`src/rtl/timer_pkg.sv`:
```
// Shared definitions for the timer display path: BCD digit constants, the
// converter FSM state type and the decimal-range helper.
package timer_pkg;

    localparam int BCD_W = 4;
    localparam logic [BCD_W-1:0] ADD3_THRESH = 4'd5;

    typedef enum logic {
        IDLE  = 1'b0,
        SHIFT = 1'b1
    } conv_state_e;

    // Largest value representable with the given number of decimal digits.
    function automatic int unsigned DEC_MAX(input int unsigned digits);
        int unsigned r;
        r = 1;
        for (int unsigned i = 0; i < digits; i++) begin
            r = r * 10;
        end
        return r - 1;
    endfunction

endpackage

```
`src/rtl/bcd_add3.sv`:
```
// Per-digit double-dabble correction: digits of 5 or more get 3 added so the
// following left shift carries correctly into the next decimal digit.
module bcd_add3
    import timer_pkg::*;
(
    input  logic [BCD_W-1:0] digit_in,
    output logic [BCD_W-1:0] digit_out
);

    assign digit_out = (digit_in >= ADD3_THRESH) ? digit_in + 4'd3 : digit_in;

endmodule

```
`src/rtl/bin_to_bcd_seq.sv`:
```
// Sequential shift-add-3 binary to packed BCD converter, one bit per clock.
// Optional saturation on out-of-range input: define BCD_OVERFLOW_SAT_EN.
module bin_to_bcd_seq
    import timer_pkg::*;
#(
    parameter int BIN_W  = 10,
    parameter int DIGITS = 3
) (
    input  logic                      clk_50MHz,
    input  logic                      reset,
    input  logic                      start,
    input  logic [BIN_W-1:0]          bin_in,
    output logic                      busy,
    output logic                      done,
    output logic [BCD_W*DIGITS-1:0]   bcd_out,
    output logic                      overflow
);

    // Handshake: start is only looked at in IDLE and captures bin_in on that
    // edge; busy stays high for the BIN_W shift cycles, then done pulses for
    // one cycle with bcd_out updated. A start seen during that done cycle is
    // accepted, while a start during busy is dropped.

    localparam int W = BCD_W * DIGITS;
    localparam int CNT_W = (BIN_W > 1) ? $clog2(BIN_W) : 1;
    localparam logic [CNT_W-1:0] CNT_LAST = CNT_W'(BIN_W - 1);

    conv_state_e        state_q, state_d;
    logic [BIN_W-1:0]   bin_reg;
    logic [W-1:0]       bcd_acc;
    logic [W-1:0]       bcd_adj;
    logic [W-1:0]       shifted_acc;
    logic [W-1:0]       result;
    logic [CNT_W-1:0]   cnt;
    logic               load;
    logic               last;

    for (genvar k = 0; k < DIGITS; k++) begin : g_digit
        bcd_add3 u_add3 (
            .digit_in  (bcd_acc[k*BCD_W +: BCD_W]),
            .digit_out (bcd_adj[k*BCD_W +: BCD_W])
        );
    end

    // Top bit of the adjusted accumulator falls off here: result is mod 10^DIGITS.
    assign shifted_acc = {bcd_adj[W-2:0], bin_reg[BIN_W-1]};

    always_comb begin
        state_d = state_q;
        load    = 1'b0;
        last    = 1'b0;
        case (state_q)
            IDLE: begin
                if (start) begin
                    load    = 1'b1;
                    state_d = SHIFT;
                end
            end
            SHIFT: begin
                if (cnt == CNT_LAST) begin
                    last    = 1'b1;
                    state_d = IDLE;
                end
            end
            default: state_d = IDLE;
        endcase
    end

    always_ff @(posedge clk_50MHz or negedge reset) begin
        if (!reset) begin
            state_q <= IDLE;
        end else begin
            state_q <= state_d;
        end
    end

    always_ff @(posedge clk_50MHz or negedge reset) begin
        if (!reset) begin
            bin_reg <= '0;
            bcd_acc <= '0;
            cnt     <= '0;
            busy    <= 1'b0;
            done    <= 1'b0;
            bcd_out <= '0;
        end else begin
            done <= 1'b0;
            if (load) begin
                bin_reg <= bin_in;
                bcd_acc <= '0;
                cnt     <= '0;
                busy    <= 1'b1;
            end else if (state_q == SHIFT) begin
                bcd_acc <= shifted_acc;
                bin_reg <= bin_reg << 1;
                cnt     <= cnt + 1'b1;
                if (last) begin
                    bcd_out <= result;
                    done    <= 1'b1;
                    busy    <= 1'b0;
                end
            end
        end
    end

`ifdef BCD_OVERFLOW_SAT_EN
    localparam int unsigned DEC_MAX_V = DEC_MAX(DIGITS);
    localparam logic [W-1:0] ALL_NINES = {DIGITS{4'h9}};

    logic ovf_flag;
    logic overflow_q;

    always_ff @(posedge clk_50MHz or negedge reset) begin
        if (!reset) begin
            ovf_flag   <= 1'b0;
            overflow_q <= 1'b0;
        end else begin
            if (load) begin
                ovf_flag <= (32'(bin_in) > DEC_MAX_V);
            end
            if (last) begin
                overflow_q <= ovf_flag;
            end
        end
    end

    assign result   = ovf_flag ? ALL_NINES : shifted_acc;
    assign overflow = overflow_q;
`else
    assign result   = shifted_acc;
    assign overflow = 1'b0;
`endif

endmodule
```
`config.mk`:
```
export PLATFORM = asap7
export DESIGN_NAME = bin_to_bcd_seq
export DESIGN_NICKNAME = d
export VERILOG_FILES = /design/src/rtl/timer_pkg.sv /design/src/rtl/bcd_add3.sv /design/src/rtl/bin_to_bcd_seq.sv
export SDC_FILE = /design/constraint.sdc
export NUM_CORES = 1
export LEC_CHECK = 0
export BUFFER_PORTS_ARGS = -buffer_cell BUFx2_ASAP7_75t_R
export CAP_MARGIN = 20
export CORE_ASPECT_RATIO = 0.8
export CORE_MARGIN = 1.5
export CORE_UTILIZATION = 50
export CORNER = BC
export DETAILED_ROUTE_END_ITERATION = 8
export PLACE_DENSITY_LB_ADDON = 0.2
export SYNTH_ARGS = -nofsm -noshare
export SYNTH_HDL_FRONTEND = slang
export SYNTH_SLANG_ARGS = --single-unit
```
`constraint.sdc`:
```
# times in ps, capacitances in fF
create_clock -name clk_50MHz -period 225 [get_ports clk_50MHz]
set_clock_uncertainty 20 [all_clocks]
set_input_delay 45 -clock clk_50MHz [delete_from_list [all_inputs] [get_ports clk_50MHz]]
set_output_delay 45 -clock clk_50MHz [all_outputs]
set_load 1 [all_outputs]
```
==> results.toml, run 1 <==
[timing]
min_period_over_period_pct = 84.7
maxSlewHeadroom_pct = 56.8
fmax_mhz = 5250
setup_violations = 0
fin_ws_ps = 34.4
tightest_slew_ps = 138
final_max_slew_viol_count = 0
period_minus_slack_ps = 191
rsz0062_at_grt = "no"
finalSetupTns_ps = 0
finalHoldViolations = 0

[clock_tree]
clk_pin_slew_ps = 25
cts-root-buf = "BUFx2"
ctsHoldBuffers = 0
clockBufferDepth = 2
clock-sinks = 41
htree_levels = 2
cts_setup_buffers = 0
numCtsBuffers = 5
clock_latency_ps = 39
cts_tree = "built"
cts_resized = 0

[floorplanning]
ioPinCount = 28
die_x_um = 11.8
die-area_um2 = 118
row_count = 25
initial_core_util_pct = 52.5
die_y_um = 10.0
core_um2 = 59.0

[logic_synthesis]
yosys.cell_types.count = 24
synth_flop_cell = "DFFASRHQNx1"
yosys-top-cells-area = "DFFASRHQNx1, NAND2x1, OAI21x1"
synth.largest_area_cell = "DFFASRHQNx1"
post-synth-top-count-cell = "DFFASRHQNx1"
avgSynthCellArea_um2 = 0.148
synth_compound_area_share_pct = 24.6
netlist_top_cells_count = "DFFASRHQNx1, NAND2x1, INVx1"
netlist_instances = 209
synth_top_area_share_pct = 50.2
synth_xor_area_share_pct = 1.55
synth_comb_area_leader = "compound AO/OA/AOI/OAI gates"
synth_simple_gate_area_share_pct = 14.8
synthAdderAreaFrac_pct = 0
seq_area_frac_synth_pct = 50.2
ys_seq_elements = 41
yosys_warnings = 1
synth_area_um2 = 31.0
synthArstFlopShare_pct = 100

[worst_setup_path]
crit_chain = "INVx1, OR5x1, BUFx6f, NAND2x1, OA21x2"
critPathTopFamily = "flip-flops"
cp_max_fo = 22
critPathKind = "reg -> reg"
critPathMaxStageDelay_ps = 53
startpoint_type = "flop"
end_kind = "flop"
critPathSlowestCell = "DFFASRHQNx1"
crit_buf_inv = 2
cp.required_ps = 232
arrival_ps = 198

[routing]
drc = 0
drt-vias-per-instance = 6.31
dr.pass1.iters = 2
drt_iter0_drc = 31
m3_length_um = 228
via_count = 2024
routed_wl_um = 500
wl_m4_um = 50
routedWlPerCell_um = 1.56
ant_nets = 0
wl_m2_um = 210

[pwr]
p_per_area_mw_per_mm2 = 39900
power_leakage_uw = 0.0158
ir_drop_v = 0.00720

[final_layout]
drive_above_1_share_pct = 28.0
fill_cells = 347
post-route-util_pct = 60.3
diodes = 0
regArea_um2 = 15.5
area_delta_synth_final_pct = 14.9
multi_input_area_um2 = 12.7
layout.nets = 283

[job]
drv_cap = 0

[grt]
globalRouteTotalUtil_pct = 5.45
grt_overflow = 0
grt_max_degree = 42
grt_pass1_wl_um = 844
first_global_vias = 1909

[place]
hpwl_um = 354
dp_slack_ps = 28.6
place.port_buffers = 26
gp_congestion = 0.510

[min_path]
hold_class = "in -> reg"

[outcome]
outcome = "finished, final reports clean"
-- logic make-up after synthesis --
kind of cell           Yosys count
AO/OA/AOI/OAI                   70
AND/OR/NAND/NOR                 52
flip-flops                      41
buffers and inverters           41
XOR/XNOR                         3
other                            2
-- where the power goes --
part | switching, uW | internal [uW] | total [uW]
clock network | 84.8 | 47.0 | 132
logic | 330 | 361 | 691
registers | 138 | 461 | 599
-- through the flow --
step | hold WS (ps) | instance area [um^2] | total power [uW] | instances
after floorplan | 8.10 | 32.7 | 1210 | 249
final | 3.49 | 35.6 | 1420 | 321
after detailed placement | 18.5 | 35.0 | 1300 | 313
after global routing | 1.74 | 35.6 | 1480 | 321
after global placement | 18.3 | 35.0 | 1290 | 313
after CTS | 3.33 | 35.6 | 1430 | 321
-- area by class of cell --
cell class,instances,area share [%]
sequential,41,43.7
tie,42,5.16
tap,50,4.09
multi-input combinational,125,35.6
timing repair buffer,31,6.88
inverter,24,2.99
clock buffer,8,1.64
-- routing by layer --
layer / vias up / share of wire [%] / GRT usage [%]
M7: - / 0 / 0
M6: 0 / 0 / 0
M5: 0 / 2.4 / 1.66
M4: 14 / 10 / 2.15
M3: 119 / 46 / 9.96
M2: 1130 / 42 / 13.0
M1: 761 / - / -
-- worst paths after layout --
check | from | endpoint | slack [ps] | cells after the start
worst min-delay path | bin_in[0] | bin_reg[0]$_DFFE_PN0P_ | 3 | 2
max in group asynchronous | reset | bcd_acc[3]$_DFFE_PN0P_ | 150 | 1
min in group asynchronous | reset | bin_reg[5]$_DFFE_PN0P_ | 6 | 1
worst max-delay path | cnt[1]$_DFFE_PN0P_ | bcd_out[7]$_DFFE_PN0P_ | 34 | 5
worst max register to register | cnt[1]$_DFFE_PN0P_ | bcd_out[7]$_DFFE_PN0P_ | 34 | 5
worst min register to register | bin_reg[1]$_DFFE_PN0P_ | bin_reg[2]$_DFFE_PN0P_ | 19 | 1
-- layout by cell type (no fill, tap or decap), types with 10 or more instances in the layout --
cell         synthesis  layout
INVx1               23      23
OA21x2              14      14
OAI21x1             18      18
AO21x1              13      13
TIEHIx1              1      41
NAND2x1             27      27
OA211x2             10      10
BUFx2               11      34
AOI21x1             11      11
DFFASRHQNx1         41      41
No activity file was read; power rests on OpenSTA's default activity.
==> inputs of run 2 (changes only) <==
- ABC_AREA: unset -> 1
- clock period: 225 -> 160 ps (I/O delays scaled with it)
==> run 2 against run 1 <==
The flow now finishes with violations (negative setup slack). Final area rose by 22%. Flip-flop and latch count unchanged. Synthesized cell count increased by 2.9%. First-iteration DRC count increased by 58%. Synthesized area rose by 1.8%. Routed wire length is 19% higher. Hold slack worse by 2.1 ps. Clock-buffer cell count is 1 lower. Combinational power grew 100%. Clock power rose by 49%. Non-clock buffer count is 62 higher. Critical path depth unchanged. Largest cell class unchanged. Highest routed layer unchanged.
==> results.toml, run 2 <==
[outcome]
outcome = "complete, but fails checks"
violations = "negative setup slack"

[place]
gp_congestion = 0.538
place.port_buffers = 26
hpwl_um = 398
dp_cells = 338

[timing]
maxSlewHeadroom_pct = 85.1
final_max_slew_viol_count = 0
min_period_over_period_pct = 104
finalSetupTns_ps = -129
finalHoldViolations = 0
tightest_slew_ps = 47.6
rsz0062_at_grt = "yes"
fin_ws_ps = -6.82
fmax_mhz = 5990
setup_violations = 34
period_minus_slack_ps = 167

[worst_setup_path]
cp_max_fo = 6
ff2ff_setup_slack_ps = -7
crit_chain = "BUFx3, INVx3, NOR2x2, BUFx6f, AO221x1"
startpoint_type = "flop"
critPathMaxStageDelay_ps = 54
critPathSlowestCell = "DFFASRHQNx1"
end_kind = "flop"
arrival_ps = 173
cp.required_ps = 166
critPathKind = "reg -> reg"

[final_layout]
final_cell_mix = "BUFx3, DFFASRHQNx1, TIEHIx1, BUFx2, INVx1"
fill_cells = 312
area_delta_synth_final_pct = 37.9
diodes = 0
drive_above_1_share_pct = 39.7
stdcell_count = 395
mostFrequentLayoutCell = "BUFx3"
layout.nets = 358
post-route-util_pct = 72.8

[floorplanning]
die_y_um = 10.1
die-area_um2 = 120
initial_core_util_pct = 52.8
row_count = 25
ioPinCount = 28
core_um2 = 59.8
die_x_um = 11.9

[pwr]
p_per_area_mw_per_mm2 = 53200
total_power_uw = 2310
ir_drop_v = 0.0129
power_leakage_uw = 0.0226

[clock_tree]
numCtsBuffers = 5
clock-sinks = 41
cts-root-buf = "BUFx2"
htree_levels = 2
cts_tree = "built"
clk_pin_slew_ps = 26
clock_latency_ps = 39
clockBufferDepth = 2

[logic_synthesis]
seq_area_frac_synth_pct = 49.3
synth_area_um2 = 31.5
netlist_top_cells_count = "INVx1, DFFASRHQNx1, NAND2x1"
yosys-top-cells-area = "DFFASRHQNx1, NAND2x1, OAI21x1"
avgSynthCellArea_um2 = 0.147
post-synth-top-count-cell = "INVx1"
synthArstFlopShare_pct = 100
ys_seq_elements = 41
synth_flop_cell = "DFFASRHQNx1"
synth.largest_area_cell = "DFFASRHQNx1"
synth_top_area_share_pct = 49.3
yosys.cell_types.count = 24
netlist_instances = 215
yosys_warnings = 1

[routing]
via_count = 2277
dr.pass1.iters = 4
ant_nets = 0
drt_iter0_drc = 49
routed_wl_um = 597
drc = 0
routedWlPerCell_um = 1.51
drt-vias-per-instance = 5.76

[grt]
grt_overflow = 0
grt_pass1_wl_um = 986
globalRouteTotalUtil_pct = 6.44
grt_max_degree = 30
first_global_vias = 2171

[min_path]
hold_class = "in -> async"

[job]
drv_cap = 0
==> run 2: cell count changes after synthesis, sizes merged, moves of 9 or more <==
| cell | before | now |
|---|---|---|
| OA211 | 10 | 0 |
| INV | 24 | 44 |
| NOR2 | 4 | 19 |
| AO221 | 0 | 9 |
| AO21 | 15 | 2 |
| OA21 | 14 | 5 |
==> run 2: layer usage <==
layer | GRT usage, % | wire length, um | vias up
M7 | 0 | 0 | -
M6 | 0 | 0 | 0
M5 | 1.84 | 25 | 0
M4 | 2.07 | 52 | 23
M3 | 12.7 | 293 | 114
M2 | 14.8 | 225 | 1255
M1 | - | - | 885
==> run 2: final cells by class <==
type                    instances  area, um^2  share of cell area [%]
multi-input cells             118        13.7                    31.6
tie cells                      42        1.84                    4.22
well taps                      50        1.46                    3.35
clock buffers                   7       0.612                    1.41
flip-flops and latches         41        15.5                    35.7
inverters                      44        2.06                    4.73
repair buffers                 93        8.24                    18.9
==> run 2: cell families (layout without fill, tap and decap cells) <==
group / count (synthesis) / in the layout / share of synthesized area, %
AND/OR/NAND/NOR: 59 / 59 / 17.9
buffers and inverters: 54 / 144 / 9.34
other: 2 / 42 / 0.277
XOR/XNOR: 5 / 5 / 2.54
flip-flops: 41 / 41 / 49.3
AO/OA/AOI/OAI: 54 / 54 / 20.7
==> run 2: power breakdown <==
| group | internal [uW] | total (uW) | switching [uW] |
|---|---|---|---|
| Sequential | 605 | 740 | 135 |
| Clock | 78.4 | 197 | 118 |
| Combinational | 670 | 1380 | 707 |
==> run 2: timing repair <==
item                                    4_1_cts  5_1_grt
cloned                                        1        1
setup buffers                                15       11
endpoints found under the setup margin       40       50
gates resized for setup                      23       28
pin swaps                                     6        4
hold buffers                                 22        0
hold endpoints to repair                     51        0
==> run 2: metrics by stage <==
step                      hold slack (ps)  area (um^2)  setup slack, ps
final                                1.38         43.5            -6.82
after global routing                 1.35         43.5            -14.1
after CTS                            2.45         41.6            -6.98
after detailed placement             18.3         37.3            -7.79
after global placement               17.9         37.3            -6.35
after floorplan                     -4.90         33.3            -13.4
==> run 2: critical path, delay by kind of cell, from the launching register on <==
kind / cells / cell delay (ps)
buf+inv: 3 / 44
compound gates: 1 / 18
flops: 1 / 54
simple gates: 1 / 16
==> run 2: worst paths after layout <==
path                                        start                     end  depth (start not counted)
max                             state_q$_DFF_PN0_  bin_reg[6]$_DFFE_PN0P_                          5
max in group asynchronous                   reset  bin_reg[9]$_DFFE_PN0P_                          4
min in group clk_50MHz                      start  bcd_acc[4]$_DFFE_PN0P_                          4
max reg2reg                     state_q$_DFF_PN0_  bin_reg[6]$_DFFE_PN0P_                          5
min reg2reg                bin_reg[9]$_DFFE_PN0P_  bcd_out[0]$_DFFE_PN0P_                          1
min                                         reset  bcd_out[3]$_DFFE_PN0P_                          4
==> inputs of run 3 (changes only) <==
- CORE_ASPECT_RATIO: 0.8 -> 0.75
==> run 3 against run 2 <==
The run still ends with negative setup slack unresolved. Combinational power about the same. Clock-buffer cell count grew 1. Maximum frequency down 1.8%. Via count up 0.79%. Register-to-register slack worse by 3 ps. Global-route usage decreased by 0.20 points. Critical endpoint is now bcd_out[9]$_DFFE_PN0P_.
==> results.toml, run 3 (synthesis results as in run 2) <==
[outcome]
outcome = "complete, but fails checks"
violations = "negative setup slack"

[place]
gp_congestion = 0.548
dp_cells = 340
hpwl_um = 424
place.port_buffers = 26

[timing]
setup_violations = 34
final_max_slew_viol_count = 0
tightest_slew_ps = 44.6
maxSlewHeadroom_pct = 86.0
fin_ws_ps = -9.94
rsz0062_at_grt = "yes"
finalHoldViolations = 0
fmax_mhz = 5880
whs_ps = 3.20
period_minus_slack_ps = 170
min_period_over_period_pct = 106

[grt]
grt_pass1_wl_um = 992
globalRouteTotalUtil_pct = 6.24
grt_overflow = 0
grt_max_degree = 19
first_global_vias = 2226

[clock_tree]
cts-root-buf = "BUFx2"
clock_latency_ps = 39
htree_levels = 2
cts_tree = "built"
clockBufferDepth = 2
clock-sinks = 41
clk_pin_slew_ps = 26
numCtsBuffers = 5

[routing]
wl_m2_um = 213
via_count = 2295
drt-vias-per-instance = 5.78
m3_length_um = 288
routed_wl_um = 591
ant_nets = 0
drc = 0
routedWlPerCell_um = 1.49
wl_m4_um = 65
drt_iter0_drc = 64
dr.pass1.iters = 4

[worst_setup_path]
cp.required_ps = 166
cp_common_cell = "NAND2x1"
arrival_ps = 176
critPathSlowestCell = "DFFASRHQNx1"
startpoint_type = "flop"
end_kind = "flop"
critPathMaxStageDelay_ps = 46
crit_chain = "INVx1, NOR2x1, NAND3x2, BUFx6f, NAND2x1, NAND2x1"
critPathKind = "reg -> reg"
cp_max_fo = 5

[floorplanning]
die-area_um2 = 120
ioPinCount = 28
die_x_um = 12.2
core_um2 = 61.6
initial_core_util_pct = 51.2
die_y_um = 9.88
row_count = 25

[final_layout]
area_delta_synth_final_pct = 38.6
diodes = 0
final_cell_mix = "BUFx3, BUFx2, DFFASRHQNx1, TIEHIx1, INVx1"
stdcell_count = 397
layout.nets = 359
drive_above_1_share_pct = 41.5
fill_cells = 310
mostFrequentLayoutCell = "BUFx3"

[pwr]
p_per_area_mw_per_mm2 = 53100
total_power_uw = 2320
ir_drop_v = 0.0129
power_leakage_uw = 0.0228

[min_path]
hold_class = "in -> reg"

[job]
drv_cap = 0
==> run 3: cell types whose count changed in the layout (fill, tap and decap cells not counted), sizes merged <==
cell / change
BUF: +2
==> run 3: timing repair <==
action	CTS	global route
endpoints found under the setup margin	47	50
pin swaps	3	12
gates cloned	2	0
setup buffers	13	12
gates resized for setup	28	25
hold buffers	23	0
hold endpoints to repair	22	0
==> run 3: path summary, 6_finish.rpt <==
check                                             from                     end  slack [ps]  cells after the start
worst min-delay path                             start  bcd_acc[8]$_DFFE_PN0P_           3                      4
worst max-delay path                cnt[1]$_DFFE_PN0P_  bcd_out[9]$_DFFE_PN0P_         -10                      6
min in group asynchronous                        reset  bin_reg[5]$_DFFE_PN0P_           5                      4
worst max register to register      cnt[1]$_DFFE_PN0P_  bcd_out[9]$_DFFE_PN0P_         -10                      6
max in group asynchronous                        reset  bcd_out[2]$_DFFE_PN0P_          96                      4
worst min register to register  bin_reg[9]$_DFFE_PN0P_  bcd_out[0]$_DFFE_PN0P_          19                      1
==> run 3: critical path, delay by kind of cell (launching register included) <==
kind | cells | cell delay, ps
AND/OR/NAND/NOR | 4 | 58
flip-flops | 1 | 46
buffers and inverters | 2 | 31
==> run 3: power by group <==
group	total [uW]	switching [uW]	internal (uW)
clock network	185	119	66.0
logic	1390	711	675
registers	750	145	605
==> run 3: final cells by class <==
cell class	count	area, um^2	share of cell area, %
sequential	41	15.5	35.6
timing repair buffer	94	8.22	18.8
tap	50	1.46	3.34
clock buffer	8	0.583	1.33
tie	42	1.84	4.20
inverter	44	2.08	4.77
multi-input combinational	118	14.0	32.0
==> run 3: stage by stage <==
| stage | utilization, % | setup TNS [ps] | instance area (um^2) | setup WS, ps |
|---|---|---|---|---|
| floorplan | - | -25.1 | 33.3 | -13.4 |
| global placement | 60.9 | -51.6 | 37.5 | -5.36 |
| detailed placement | 60.9 | -64.1 | 37.5 | -5.67 |
| CTS | 68.2 | -70.8 | 42.0 | -7.14 |
| global route | 71.0 | -311 | 43.7 | -12.6 |
| finish | 71.0 | -167 | 43.7 | -9.94 |
==> run 3: layer usage <==
layer	part of all wire [%]	track usage [%]
M4	11	1.97
M5	3.9	1.91
M3	49	12.5
M7	0	0
M6	0	0
M2	36	13.9
